--- src/rtl/cache_controller.sv ---
// Sequencing FSM for a direct-mapped read cache: tag lookup, hit-word select,
// line refill from main memory on a miss, and saturating hit/access counters.
module cache_controller #(
   parameter int TAG_W    = 3,
   parameter int INDEX_W  = 10,
   parameter int OFFSET_W = 2,
   parameter int WORD_W   = 32,
   parameter int CNT_W    = 14
) (
   input  logic                                  clk,
   input  logic                                  rst,
   input  logic                                  cpu_read,
   input  logic [TAG_W+INDEX_W+OFFSET_W-1:0]     cpu_address,
   output logic                                  cpu_ready,
   output logic [WORD_W-1:0]                     cpu_data,
   output logic                                  hit,
   output logic [INDEX_W-1:0]                    arr_index,
   input  logic [TAG_W-1:0]                      arr_tag_in,
   input  logic                                  arr_valid_in,
   input  logic [WORD_W*(2**OFFSET_W)-1:0]       arr_line_in,
   output logic                                  arr_write,
   output logic [TAG_W-1:0]                      arr_tag_out,
   output logic [WORD_W*(2**OFFSET_W)-1:0]       arr_line_out,
   output logic                                  mem_read,
   output logic [TAG_W+INDEX_W-1:0]              mem_address,
   input  logic                                  mem_ready,
   input  logic [WORD_W*(2**OFFSET_W)-1:0]       mem_line,
   output logic [CNT_W-1:0]                      hit_count,
   output logic [CNT_W-1:0]                      access_count
);

   localparam int ADDR_W = TAG_W + INDEX_W + OFFSET_W;
   localparam int LINE_W = WORD_W * (2**OFFSET_W);
   localparam logic [CNT_W-1:0] CNT_MAX = {CNT_W{1'b1}};

   typedef enum logic [1:0] {S_IDLE, S_LOOKUP, S_MISS_WAIT, S_RESPOND} state_t;

   state_t              state_q, state_d;
   logic [ADDR_W-1:0]   addr_q, addr_d;
   logic                cpu_ready_q, cpu_ready_d;
   logic                hit_q, hit_d;
   logic [WORD_W-1:0]   cpu_data_q, cpu_data_d;
   logic                arr_write_q, arr_write_d;
   logic [TAG_W-1:0]    arr_tag_out_q, arr_tag_out_d;
   logic [LINE_W-1:0]   arr_line_out_q, arr_line_out_d;
   logic                mem_read_q, mem_read_d;
   logic [TAG_W+INDEX_W-1:0] mem_address_q, mem_address_d;
   logic [CNT_W-1:0]    hit_count_q, hit_count_d;
   logic [CNT_W-1:0]    access_count_q, access_count_d;

   logic [TAG_W-1:0]    tag_l;
   logic [INDEX_W-1:0]  index_l;
   logic [OFFSET_W-1:0] off_l;
   logic                accept, lookup_hit;

   assign tag_l      = addr_q[ADDR_W-1 -: TAG_W];
   assign index_l    = addr_q[OFFSET_W +: INDEX_W];
   assign off_l      = addr_q[OFFSET_W-1:0];
   assign accept     = (state_q == S_IDLE) && cpu_read && !rst;
   assign lookup_hit = arr_valid_in && (arr_tag_in == tag_l);

   // The array has one cycle of read latency, so the index bypasses the
   // address latch on accept; tag/line then arrive during LOOKUP.
   assign arr_index = accept ? cpu_address[OFFSET_W +: INDEX_W] : index_l;

   always_comb begin
      state_d        = state_q;
      addr_d         = addr_q;
      cpu_ready_d    = 1'b0;
      hit_d          = 1'b0;
      arr_write_d    = 1'b0;
      cpu_data_d     = cpu_data_q;
      arr_tag_out_d  = arr_tag_out_q;
      arr_line_out_d = arr_line_out_q;
      mem_read_d     = mem_read_q;
      mem_address_d  = mem_address_q;
      hit_count_d    = hit_count_q;
      access_count_d = access_count_q;
      case (state_q)
         S_IDLE: begin
            if (cpu_read) begin
               addr_d  = cpu_address;
               state_d = S_LOOKUP;
            end
         end
         S_LOOKUP: begin
            if (access_count_q != CNT_MAX) access_count_d = access_count_q + 1'b1;
            if (lookup_hit) begin
               if (hit_count_q != CNT_MAX) hit_count_d = hit_count_q + 1'b1;
               cpu_data_d  = arr_line_in[off_l*WORD_W +: WORD_W];
               hit_d       = 1'b1;
               cpu_ready_d = 1'b1;
               state_d     = S_RESPOND;
            end else begin
               mem_read_d    = 1'b1;
               mem_address_d = {tag_l, index_l};
               state_d       = S_MISS_WAIT;
            end
         end
         S_MISS_WAIT: begin
            if (mem_ready) begin
               mem_read_d     = 1'b0;
               arr_write_d    = 1'b1;
               arr_tag_out_d  = tag_l;
               arr_line_out_d = mem_line;
               cpu_data_d     = mem_line[off_l*WORD_W +: WORD_W];
               cpu_ready_d    = 1'b1;
               state_d        = S_RESPOND;
            end
         end
         default: state_d = S_IDLE;
      endcase
   end

   always_ff @(posedge clk) begin
      if (rst) begin
         state_q        <= S_IDLE;
         addr_q         <= '0;
         cpu_ready_q    <= 1'b0;
         hit_q          <= 1'b0;
         cpu_data_q     <= '0;
         arr_write_q    <= 1'b0;
         arr_tag_out_q  <= '0;
         arr_line_out_q <= '0;
         mem_read_q     <= 1'b0;
         mem_address_q  <= '0;
         hit_count_q    <= '0;
         access_count_q <= '0;
      end else begin
         state_q        <= state_d;
         addr_q         <= addr_d;
         cpu_ready_q    <= cpu_ready_d;
         hit_q          <= hit_d;
         cpu_data_q     <= cpu_data_d;
         arr_write_q    <= arr_write_d;
         arr_tag_out_q  <= arr_tag_out_d;
         arr_line_out_q <= arr_line_out_d;
         mem_read_q     <= mem_read_d;
         mem_address_q  <= mem_address_d;
         hit_count_q    <= hit_count_d;
         access_count_q <= access_count_d;
      end
   end

   assign cpu_ready    = cpu_ready_q;
   assign hit          = hit_q;
   assign cpu_data     = cpu_data_q;
   assign arr_write    = arr_write_q;
   assign arr_tag_out  = arr_tag_out_q;
   assign arr_line_out = arr_line_out_q;
   assign mem_read     = mem_read_q;
   assign mem_address  = mem_address_q;
   assign hit_count    = hit_count_q;
   assign access_count = access_count_q;

endmodule

--- config.mk ---
export PLATFORM = asap7
export DESIGN_NAME = cache_controller
export DESIGN_NICKNAME = d
export VERILOG_FILES = /design/src/rtl/cache_controller.sv
export SDC_FILE = /design/constraint.sdc
export NUM_CORES = 1
export LEC_CHECK = 0
export BUFFER_PORTS_ARGS = -buffer_cell BUFx2_ASAP7_75t_R
export CAP_MARGIN = 20
export CORE_MARGIN = 1
export CORE_UTILIZATION = 47
export CORNER = TC
export DETAILED_ROUTE_END_ITERATION = 16
export GPL_TIMING_DRIVEN = 0
export HOLD_SLACK_MARGIN = 6.0
export MAX_ROUTING_LAYER = M5
export PLACE_DENSITY = 0.87
export SLEW_MARGIN = 40
export SYNTH_ARGS = -nofsm -noshare
export SYNTH_HDL_FRONTEND = slang
export SYNTH_SLANG_ARGS = --single-unit
--- constraint.sdc ---
# times in ps, capacitances in fF
create_clock -name clk -period 250 [get_ports clk]
set_input_delay 25 -clock clk [delete_from_list [all_inputs] [get_ports clk]]
set_output_delay 25 -clock clk [all_outputs]
set_load 2 [all_outputs]
After elaboration in Yosys (flattened, before gate mapping)
Cells that the tools add are included.
{"block": "word_totals", "ff_bits": 225, "output_inout_bits": 218, "in_bits": 279}
{"block": "op_classes", "bitwise_logic": 3, "shifts": 2, "addsub": 2, "n_reduce_logical": 16, "mux": 14, "n_eq_ne": 9}
{"cell": "$shiftx A128 B8 Y32", "count": 2}
{"cell": "$mux W32", "count": 2}
{"cell": "$pmux W32 S2", "count": 1}
{"cell": "$add A14 B1 Y14 const B", "count": 2}
{"cell": "$ne A14 B14 Y1 const B", "count": 2}
{"cell": "$mux W10", "count": 1}
{"cell": "$reduce_and A2 Y1", "count": 5}
{"cell": "$reduce_and A3 Y1", "count": 3}
{"cell": "$ne A2 B2 Y1 const B", "count": 4}
{"cell": "$pmux W2 S3", "count": 1}
{"cell": "$mux W1", "count": 5}
{"cell": "$mux W2", "count": 2}
{"cell": "$pmux W1 S2", "count": 2}
{"cell": "$reduce_or A2 Y1", "count": 2}
{"cell": "$eq A3 B3 Y1", "count": 1}
{"cell": "$logic_and A1 B1 Y1", "count": 3}
{"cell": "$not A1 Y1", "count": 3}
{"cell": "$eq A2 B1 Y1 const B", "count": 1}
{"cell": "$eq A2 B2 Y1 const B", "count": 1}
{"cell": "$logic_not A2 Y1", "count": 1}
{"cell": "$reduce_bool A2 Y1", "count": 1}
{"cell": "$logic_not A1 Y1", "count": 1}

Logic depth before layout (Yosys ltp)
Gate-level depths: netlist of run 1.
{"block": "logic_depth", "ltp_word": 4, "ltp_mapped": 8, "depth_no_buf": 5}

Least setup slack after synthesis of run 1
No wires, ideal clock.
{"block": "synth_timing", "kind": "flip-flop to flip-flop", "start": "register hit_count_q[5] (netlist: hit_count[5])", "end": "register hit_count_q[3] (netlist: hit_count[3])", "path_stages_with_launch": 6, "arrival_ps": 250.0, "setup_time_ps": 17.2, "setup_slack_ps": -17.2, "period_less_slack_ps": 267.2, "t_required_ps": 232.8, "path_cell_list": "DFFHQNx1 OR4x1 OR5x1 AND5x1 XNOR2x2 AND2x2"}
{"block": "synth_between", "elab_chain_len": 2}
{"element": "from (decl)", "line": "48", "rtl": "logic [CNT_W-1:0] hit_count_q, hit_count_d;"}
{"element": "from (signal assigned)", "line": "140", "rtl": "hit_count_q <= hit_count_d;"}
{"element": "$ne A14 B14 Y1", "line": "89", "rtl": "if (hit_count_q != CNT_MAX) hit_count_d = hit_count_q + 1'b1;"}
{"element": "$reduce_and A3 Y1 (no source line)"}
No other way between the ends.
A chain may end at the register's enable or synchronous reset.

Worst setup path after layout of run 1
{"block": "layout_timing", "start": "register state_q[0]", "end": "output arr_index[5]"}
{"block": "layout_between", "elab_chain_len": 4}
{"element": "from (decl)", "line": "38", "rtl": "state_t state_q, state_d;"}
{"element": "from (signal assigned)", "line": "130", "rtl": "state_q <= state_d;"}
{"element": "$logic_not A2 Y1", "line": "59", "rtl": "assign accept = (state_q == S_IDLE) && cpu_read && !rst;"}
{"element": "$logic_and A1 B1 Y1 (2 in series)", "line": "59"}
{"element": "$mux W10", "line": "64", "rtl": "assign arr_index = accept ? cpu_address[OFFSET_W +: INDEX_W] : index_l;"}
{"element": "to (decl)", "line": "17", "rtl": "output logic [INDEX_W-1:0] arr_index,"}
No other way between the ends.

==> out/metrics.yaml, run 1 <==
timing:
  final-hold-violation-count: 0
  setup_violations: 217
  worstMarginPinSlew_ps: 72.7
  fin_crit_ps: 334
  rsz0062_at_grt: "true"
  max-slew-margin-rel_pct: 77.3
  min_period_over_period_pct: 134
  setup_ws_ps: -84.2
  fmax_mhz: 2990
  clock_skew_ps: 6.18
  timing.hold.ws_ps: 5.76
  drv_slew: 0
floorplanning:
  chipHeight_um: 21.4
  initial_core_util_pct: 47.7
  placeableCoreArea_um2: 371
  io_pins: 497
  rows: 71
  dieArea_um2: 457
  die_w_um: 21.4
route:
  wire_per_inst_um: 3.33
  drc: 0
  drt-pass1-iter-count: 6
  wirelength_um: 9660
  drt_iter0_drc: 621
  vias: 23089
  ant_nets: 0
  via_per_inst: 7.96
layout:
  syn_to_final_growth_pct: 74.9
  layout_common_cells: "BUFx2 (1260), INVx1 (225), DFFHQNx1 (224), OA211x2 (150), AND3x1 (138)"
  final_common_cell: "BUFx2"
  utilization_pct: 83.4
  nNetsFinal: 3019
  diodes: 0
  drive_above_1_share_pct: 65.3
placed_design:
  dp_hpwl_um: 5130
  gp_congestion: 0.762
  io_buffer_count: 496
logic_synthesis:
  synth_cells: 1390
  syn_nets: 1669
  ys_warn_count: 1
  ys_seq_area_share_pct: 37.1
  ys_ff_latch: 225
  synth_area_um2: 177
  syn_area_per_cell_um2: 0.127
  synthDistinctLibCells: 31
run:
  max-cap-violations: 0
worst_setup_path:
  rr_startpoint: "state_q[0]"
  crit_type: "flip-flop to output pin"
  rr_endpoint: "arr_line_out[122]"
  r2r_cells: 11
  critPathMostFrequentCell: "BUFx6f"
  required_ps: 225
  cp_max_fo: 6
  r2r_slack_ps: -74
  worstPathCellList: "BUFx6f, BUFx12f, AND3x4, BUFx6f, OR2x2, OA21x2, BUFx6f"
  slowest_stage: "DFFHQNx1"
  critPathTopFamily: "buffers and inverters"
  end_kind: "output pin"
  crit_path_start_kind: "flip-flop"
  arrival_ps: 309
  critPathBufInv: 4
  cpPeakStageDelay_ps: 54
status:
  violations: "setup timing"
  status: "complete, but fails checks"
global_route:
  grt_max_degree: 13
  grt.overflow.total: 0
  grt_pass1_wl_um: 11000
  grt_pass1_vias: 18182
  track_usage_pct: 25.7
clock_network:
  cts_tree: "done"
  clkTransAtPathRegs_ps: 16
  cts_made_buffers: 27
  htree_levels: 1
  clock_latency_ps: 103
  clock-sinks: 225
  cts-root-buf: "BUFx4"
  cts_buffer_depth: 3
pwr:
  ir_drop_mv: 5.14
  power_leakage_nw: 335
  finalPower_mw: 3.49
  power_density_mw_per_mm2: 11300
min_path:
  min_to: "cpu_data[16]"
  min_from: "arr_line_in[80]"
  hold_path_class: "primary input to flip-flop"
  hold_depth: 5
area by class of cell:
cell class                 instances  area (µm²)
fill                            1128        61.7
inverter                         231        10.3
sequential                       225        65.6
buffer                           118        17.7
tap                              142        4.14
multi-input combinational        808        96.5
clock inverter                     1      0.0729
clock buffer                      47        6.75
timing repair buffer            1329         108
how the worst max path moves through the flow:
stage	cells past startpoint	slack, ps	endpoint	startpoint
finish	7	-84	arr_index[5]	state_q[0]
global route	7	-92	arr_index[5]	state_q[0]
CTS	7	-78	arr_index[5]	state_q[0]
detailed placement	8	-52	cpu_data[19]	state_q[1]
global placement	8	-48	cpu_data[19]	state_q[1]
floorplan	5	-12	hit_count[3]	hit_count[1]
routing by layer:
metal	vias to the layer above	wire length [µm]	global-route usage (%)	part of all wire [%]
M2	11627	2490	39.0	26
M6	0	0	-	0
M3	3206	4820	40.6	50
M4	727	1600	8.05	17
M5	0	757	8.73	7.8
M1	7529	-	-	-
M7	-	0	-	0
tightest hold or removal path, cell delays in order:
cell      delay, ps
BUFx2            16
BUFx2            20
AOI211x1         13
OR3x1            25
AOI221x1         20
sequential cells by signal (all words and copies together), names as in the netlist:
signal,count
mem_address,13
access_count,14
cpu_data,32
arr_write,1
hit_count,14
mem_read,1
arr_line_out,128
hit,1
addr_q,15
arr_tag_out,3
state_q,2
cpu_ready,1
cells by family (layout without fill, tap and decap cells):
kind of cell	count (synthesis)	count (layout)	share of synthesized area (%)
simple gates	396	397	20.0
compound gates	392	392	29.9
buf+inv	358	1726	11.2
flops	225	225	37.1
xor+xnor	19	19	1.75
report_power, final:
part	switching [mW]	internal (mW)
logic	0.625	0.699
clock network	0.425	0.492
registers	0.0626	1.19
total	1.11	2.38
cells in the mapped netlist, drive strengths merged:
| cell type | count | area share (%) |
|---|---|---|
| AOI21 | 4 | 0.26 |
| OAI21 | 5 | 0.33 |
| OA211 | 150 | 9.9 |
| DFFHQN | 225 | 37 |
| AOI211 | 65 | 6.4 |
| NAND2 | 139 | 6.9 |
| NOR3 | 1 | 0.091 |
| AO21 | 74 | 3.7 |
| XNOR2 | 16 | 1.5 |
| OA21 | 17 | 0.98 |
| OR5 | 7 | 0.46 |
| AND2 | 20 | 0.99 |
| OR4 | 11 | 0.64 |
| NOR2 | 6 | 0.30 |
| AND4 | 5 | 0.30 |
| AO22 | 15 | 1.1 |
| XOR2 | 3 | 0.27 |
| AOI221 | 62 | 7.2 |
| INV | 231 | 5.8 |
| AND3 | 141 | 7.0 |
| OR2 | 13 | 0.64 |
| AND5 | 4 | 0.26 |
| OR3 | 49 | 2.4 |
| BUF | 127 | 5.5 |
through the flow:
step                instance area [µm²]  worst slack, ps  std cells  TNS, ps
detailed placement                  218            -52.4       2028    -4977
finish                              309            -84.2       2901   -11181
global placement                    218            -48.3       2028    -4601
floorplan                           178            -11.9       1390     -111
global route                        309            -92.5       2901   -12183
CTS                                 270            -78.3       2543    -8760
repair_timing:
action,in CTS,in global routing
hold buffers,425,298
gates resized for setup,251,242
setup buffers,24,56
endpoints found under the hold margin,179,167
pin swaps,52,134
endpoints found under the setup margin,220,224
gates cloned,21,21
No activity file was read; power rests on OpenSTA's default activity.
==> run 2, diff against run 1 <==
--- a/constraint.sdc
+++ b/constraint.sdc
@@ -4,2 +4,2 @@
 set_output_delay 25 -clock clk [all_outputs]
-set_load 2 [all_outputs]
+set_load 1 [all_outputs]
==> run 2 against run 1 <==
Effect of this change:
- the run still ends with setup timing unresolved
- critical path depth unchanged
- global-route usage down 0.32 points
- non-clock buffer count up 45
- via count up 1.5%
- worst setup slack worse by 6.3 ps
- total power down 0.84%
- sequential power about the same
- clock skew down 0.22 ps
- critical endpoint is now arr_index[3]
- highest routed layer unchanged
==> out/metrics.yaml, run 2 (synthesis gave the netlist of run 1 again) <==
pwr:
  power_density_mw_per_mm2: 11300  # +0.27%
  p_int_mw: 2.39  # +0.37%
  finalPower_mw: 3.46  # -0.84%
  pwr-share-clk_pct: 27.9  # +1.6 points
  power_frac_seq_pct: 35.9  # about the same
  switchingPower_mw: 1.07  # -3.4%
  netSwitchingFraction_pct: 31.0  # -0.83 points
  power_leakage_nw: 323  # -3.6%
  pwr-share-comb_pct: 36.2  # -1.7 points
  ir_drop_mv: 5.07  # -1.4%
layout:
  diodes: 0  # unchanged
  final_cells: 2947  # +1.6%
  drive_above_1_share_pct: 63.6  # -1.6 points
  nNetsFinal: 3065  # +1.5%
  layout_common_cells: "BUFx2 (1342), INVx1 (228), DFFHQNx1 (225), OA211x2 (150), AND3x1 (140)"
  syn_to_final_growth_pct: 72.9
  largest_reg_flops: 128  # unchanged
  final_common_cell: "BUFx2"
  utilization_pct: 82.4  # -0.92 points
  stdcell_area_um2: 306  # -1.1%
timing:
  setup_violations: 218  # +0.46%
  drv_slew: 0  # unchanged
  setup_ws_ps: -90.5  # -6.30 ps
  final-hold-violation-count: 0  # unchanged
  fin_setup_tns_ps: -9137  # +2044 ps
  min_period_over_period_pct: 136  # +2.5 points
  max-slew-margin-rel_pct: 78.3  # +1.1 points
  clock_skew_ps: 5.97  # -0.217 ps
  timing.hold.ws_ps: 5.41  # -0.353 ps
  fmax_mhz: 2940  # -1.8%
  rsz0062_at_grt: "true"
  fin_crit_ps: 341  # +6.30 ps
  worstMarginPinSlew_ps: 69.4  # -3.38 ps
worst_setup_path:
  cpPeakStageDelay_ps: 55  # about the same
  end_kind: "output pin"
  crit_type: "flip-flop to output pin"
  rr_startpoint: "state_q[0]"
  arrival_ps: 316  # +6 ps
  r2r_cells: 11  # unchanged
  required_ps: 225  # about the same
  slowest_stage: "DFFHQNx1"
  cp_max_fo: 6  # unchanged
  rr_endpoint: "cpu_data[31]"
  r2r_slack_ps: -67  # +7 ps
  worstPathCellList: "BUFx6f, AND2x2, AND3x4, BUFx6f, OR2x2, OA21x2, BUFx3"
  critPathMostFrequentCell: "BUFx6f"
  crit_path_start_kind: "flip-flop"
status:
  status: "complete, but fails checks"
  violations: "setup timing"
floorplanning:
  initial_core_util_pct: 47.7  # unchanged
  dieArea_um2: 457  # unchanged
  die_w_um: 21.4  # unchanged
  io_pins: 497  # unchanged
  rows: 71  # unchanged
  chipHeight_um: 21.4  # unchanged
  placeableCoreArea_um2: 371  # unchanged
global_route:
  grt.overflow.total: 0  # unchanged
  grt_pass1_vias: 18350  # +0.92%
  track_usage_pct: 25.3  # -0.32 points
  grt_pass1_wl_um: 10900  # -1.1%
  grt_max_degree: 14  # +1
route:
  drt-pass1-iter-count: 4  # -2
  m2Wirelength_um: 2480  # -0.20%
  wl_m4_um: 1550  # -2.9%
  vias: 23425  # +1.5%
  via_per_inst: 7.95  # -0.13%
  ant_nets: 0  # unchanged
  wire_per_inst_um: 3.28  # -1.5%
  wirelength_um: 9670  # about the same
  drt_iter0_drc: 591  # -4.8%
  drc: 0  # unchanged
  dr_wl_m3_um: 4820  # about the same
run:
  max-cap-violations: 0  # unchanged
placed_design:
  io_buffer_count: 496  # unchanged
  dp_cells: 2028  # unchanged
  gp_congestion: 0.764  # +0.29%
  post_dp_cell_area_um2: 218  # unchanged
  place_ws_ps: -50.8  # +1.66 ps
  dp_hpwl_um: 5130  # +0.12%
min_path:
  min_from: "arr_line_in[54]"
  hold_depth: 5  # unchanged
  hold_path_class: "primary input to flip-flop"
  min_to: "cpu_data[22]"
clock_network:
  clock-sinks: 225  # unchanged
  clock_latency_ps: 104  # about the same
  cts_tree: "done"
  cts_buffer_depth: 3  # unchanged
  clkTransAtPathRegs_ps: 17  # about the same
  cts-root-buf: "BUFx4"
  cts_made_buffers: 28  # +3.7%
  htree_levels: 1  # unchanged
-- run 2: cell types whose count changed in the layout (fill, tap and decap cells not counted), sizes merged --
| cell | previous run | this run |
|---|---|---|
| BUF | 1494 | 1540 |
-- run 2: cell type report --
class,instances,area (µm²)
Clock inverter,1,0.0729
Fill cell,1127,65.1
Buffer,121,17.8
Multi-Input combinational cell,808,92.7
Clock buffer,48,7.16
Inverter,231,10.3
Sequential cell,225,65.6
Timing Repair Buffer,1371,108
Tap cell,142,4.14
-- run 2: layer usage --
layer | part of all wire, % | track usage [%] | vias to the layer above
M6 | 0 | - | 0
M7 | 0 | - | -
M4 | 16 | 7.18 | 820
M2 | 26 | 38.1 | 11733
M5 | 8.4 | 8.80 | 0
M1 | - | - | 7620
M3 | 50 | 40.9 | 3252
-- run 2: how the worst max path moves through the flow --
stage | from | end | slack [ps] | cells past startpoint
after floorplan | hit_count[1] | hit_count[3] | -12 | 5
after global placement | state_q[0] | arr_index[8] | -51 | 7
after detailed placement | state_q[0] | arr_index[8] | -51 | 7
after CTS | state_q[0] | arr_index[8] | -81 | 7
after global routing | state_q[1] | arr_index[6] | -98 | 7
final | state_q[1] | arr_index[3] | -91 | 7
-- run 2: power by group through the flow --
stage	Sequential [mW]	Clock (mW)	Combinational [mW]
finish	1.24	0.965	1.25
global route	1.24	0.977	1.26
CTS	1.24	0.926	1.01
detailed placement	1.27	0	0.777
global placement	1.27	0	0.769
floorplan	1.26	0	0.511
-- run 2: critical path: cells and delay by family (launching register included) --
family	cells	cell delay, ps
DFF	1	55
buffers and inverters	3	61
AOI/OAI and AO/OA	1	19
and+or+nand+nor	3	75
-- run 2: repair_timing --
action,CTS,global route
hold buffers,425,372
endpoints found under the setup margin,229,223
pin swaps,76,75
gates resized for setup,236,112
gates cloned,15,19
hold endpoints to repair,181,164
setup buffers,32,16
==> run 3, diff against run 2 <==
CORE_ASPECT_RATIO = 0.6   (was unset)
==> run 3 against run 2 <==
Effect of this change:
- the flow still finishes with violations (setup timing)
- clock power fell by 23%
- largest cell class unchanged
- non-clock buffer count decreased by 346
- largest power group is now registers
- final area shrank 6.3%
- first-iteration DRC count fell by 7.3%
- critical path type unchanged
- via count shrank 13%
- clock skew increased by 1.3 ps
- critical path depth did not move
- routed wire length fell by 14%
- sequential power about the same
- fmax up 8.6%
- worst setup slack better by 27 ps
- critical endpoint is now arr_index[6]
==> out/metrics.yaml, run 3 (synthesis gave the netlist of run 1 again) <==
status:
  status: "complete, but fails checks"
  violations: "setup timing"
worst_setup_path:
  crit_path_start_kind: "flip-flop"
  critPathTopFamily: "buffers and inverters"
  slowest_stage: "DFFHQNx1"
  worstPathCellList: "BUFx6f, BUFx12f, AND3x4, BUFx6f, OR2x2, OA21x2, BUFx3"
  crit_type: "flip-flop to output pin"
  arrival_ps: 289  # -27 ps
  cpPeakStageDelay_ps: 56  # about the same
  critPathBufInv: 4  # +1
  cp_max_fo: 6  # unchanged
  critPathMostFrequentCell: "BUFx6f"
  end_kind: "output pin"
  r2r_slack_ps: -63  # +4 ps
  required_ps: 225  # about the same
clock_network:
  clock-sinks: 225  # unchanged
  clock_latency_ps: 82  # -21 ps
  htree_levels: 1  # unchanged
  cts_buffer_depth: 3  # unchanged
  cts_tree: "done"
  clkTransAtPathRegs_ps: 24  # +7 ps
  cts-root-buf: "BUFx8"
  cts_made_buffers: 13  # -54%
route:
  drt_iter0_drc: 548  # -7.3%
  wirelength_um: 8320  # -14%
  wire_per_inst_um: 3.28  # -0.14%
  vias: 20433  # -13%
  drt-pass1-iter-count: 4  # unchanged
  ant_nets: 0  # unchanged
  drc: 0  # unchanged
  via_per_inst: 8.04  # +1.2%
timing:
  fin_crit_ps: 313  # -27.0 ps
  rsz0062_at_grt: "true"
  worstMarginPinSlew_ps: 68.4  # -1.02 ps
  setup_violations: 216  # -0.92%
  max-slew-margin-rel_pct: 78.6  # +0.32 points
  final-hold-violation-count: 0  # unchanged
  setup_ws_ps: -63.5  # +27.0 ps
  timing.hold.ws_ps: 7.87  # +2.46 ps
  fin_setup_tns_ps: -8527  # +610 ps
  min_period_over_period_pct: 125  # -11 points
  fmax_mhz: 3190  # +8.6%
  clock_skew_ps: 7.28  # +1.31 ps
  drv_slew: 0  # unchanged
placed_design:
  io_buffer_count: 496  # unchanged
  dp_cells: 1996  # -1.6%
  gp_congestion: 0.714  # -6.6%
  post_dp_cell_area_um2: 217  # -0.43%
  dp_hpwl_um: 5190  # +1.1%
layout:
  drive_above_1_share_pct: 61.2  # -2.5 points
  final_common_cell: "BUFx2"
  utilization_pct: 77.1  # -5.4 points
  nNetsFinal: 2704  # -12%
  largest_reg_flops: 128  # unchanged
  stdcell_area_um2: 286  # -6.3%
  diodes: 0  # unchanged
  final_cells: 2540  # -14%
  syn_to_final_growth_pct: 62.0
  layout_common_cells: "BUFx2 (946), INVx1 (228), DFFHQNx1 (224), OA211x2 (150), AND3x1 (140)"
run:
  max-cap-violations: 0  # unchanged
global_route:
  grt.overflow.total: 0  # unchanged
  grt_max_degree: 27  # +13
  grt_pass1_wl_um: 11300  # +3.7%
  grt_pass1_vias: 18539  # +1.0%
  track_usage_pct: 26.5  # +1.1 points
floorplanning:
  rows: 55  # -23%
  initial_core_util_pct: 47.6  # -0.088 points
  dieArea_um2: 460  # +0.56%
  placeableCoreArea_um2: 371  # +0.19%
  io_pins: 497  # unchanged
  chipHeight_um: 17.0  # -20%
  die_w_um: 27.0  # +26%
pwr:
  power_density_mw_per_mm2: 11100  # -1.9%
  power_leakage_nw: 322  # -0.32%
  ir_drop_mv: 5.97  # +18%
min_path:
  hold_path_class: "primary input to flip-flop"
==> run 3: final timing paths <==
kind / startpoint / cells after the start / end
setup / recovery: state_q[0] / 7 / arr_index[6]
setup reg to reg: state_q[0] / 10 / cpu_data[19]
hold reg to reg: access_count[13] / 1 / access_count[13]
hold / removal: mem_line[118] / 4 / arr_line_out[118]
==> run 3: metal layers <==
metal	routed length, µm	global-route usage (%)
M7	0	-
M6	0	-
M5	538	6.81
M4	1340	8.21
M3	3840	41.1
M2	2600	43.3
==> run 3: area by class of cell <==
type                    instances  area [µm²]
repair buffers               1024        86.3
fillers                      1331        85.1
clock buffers                  16        4.13
inverters                     231        10.3
multi-input cells             808        97.0
flip-flops and latches        225        65.6
clock inverters                 4       0.335
plain buffers                 122        19.4
well taps                     110        3.21
==> run 3: per-stage QoR <==
step / power [mW] / setup slack [ps]
detailed placement: 2.05 / -53.7
global route: 3.22 / -68.7
CTS: 3.09 / -62.0
floorplan: 1.77 / -12.2
global placement: 2.04 / -53.3
finish: 3.18 / -63.5
==> run 3: report_power, final <==
group          total [mW]  switching [mW]  internal [mW]
Combinational        1.19           0.546          0.648
Sequential           1.24          0.0596           1.18
Clock               0.744           0.391          0.353
==> run 3: tightest hold or removal path: cells and delay by family <==
family / cells / cell delay, ps
AO/OA/AOI/OAI: 1 / 30
buffers and inverters: 3 / 52
==> run 3: what timing repair did <==
| item | 4_1_cts | 5_1_grt |
|---|---|---|
| cloned | 28 | 14 |
| hold buffers | 418 | 0 |
| resized for setup | 441 | 70 |
| endpoints found under the setup margin | 230 | 216 |
| setup buffers | 53 | 18 |
| hold endpoints to repair | 177 | 0 |
| pin swaps | 185 | 66 |
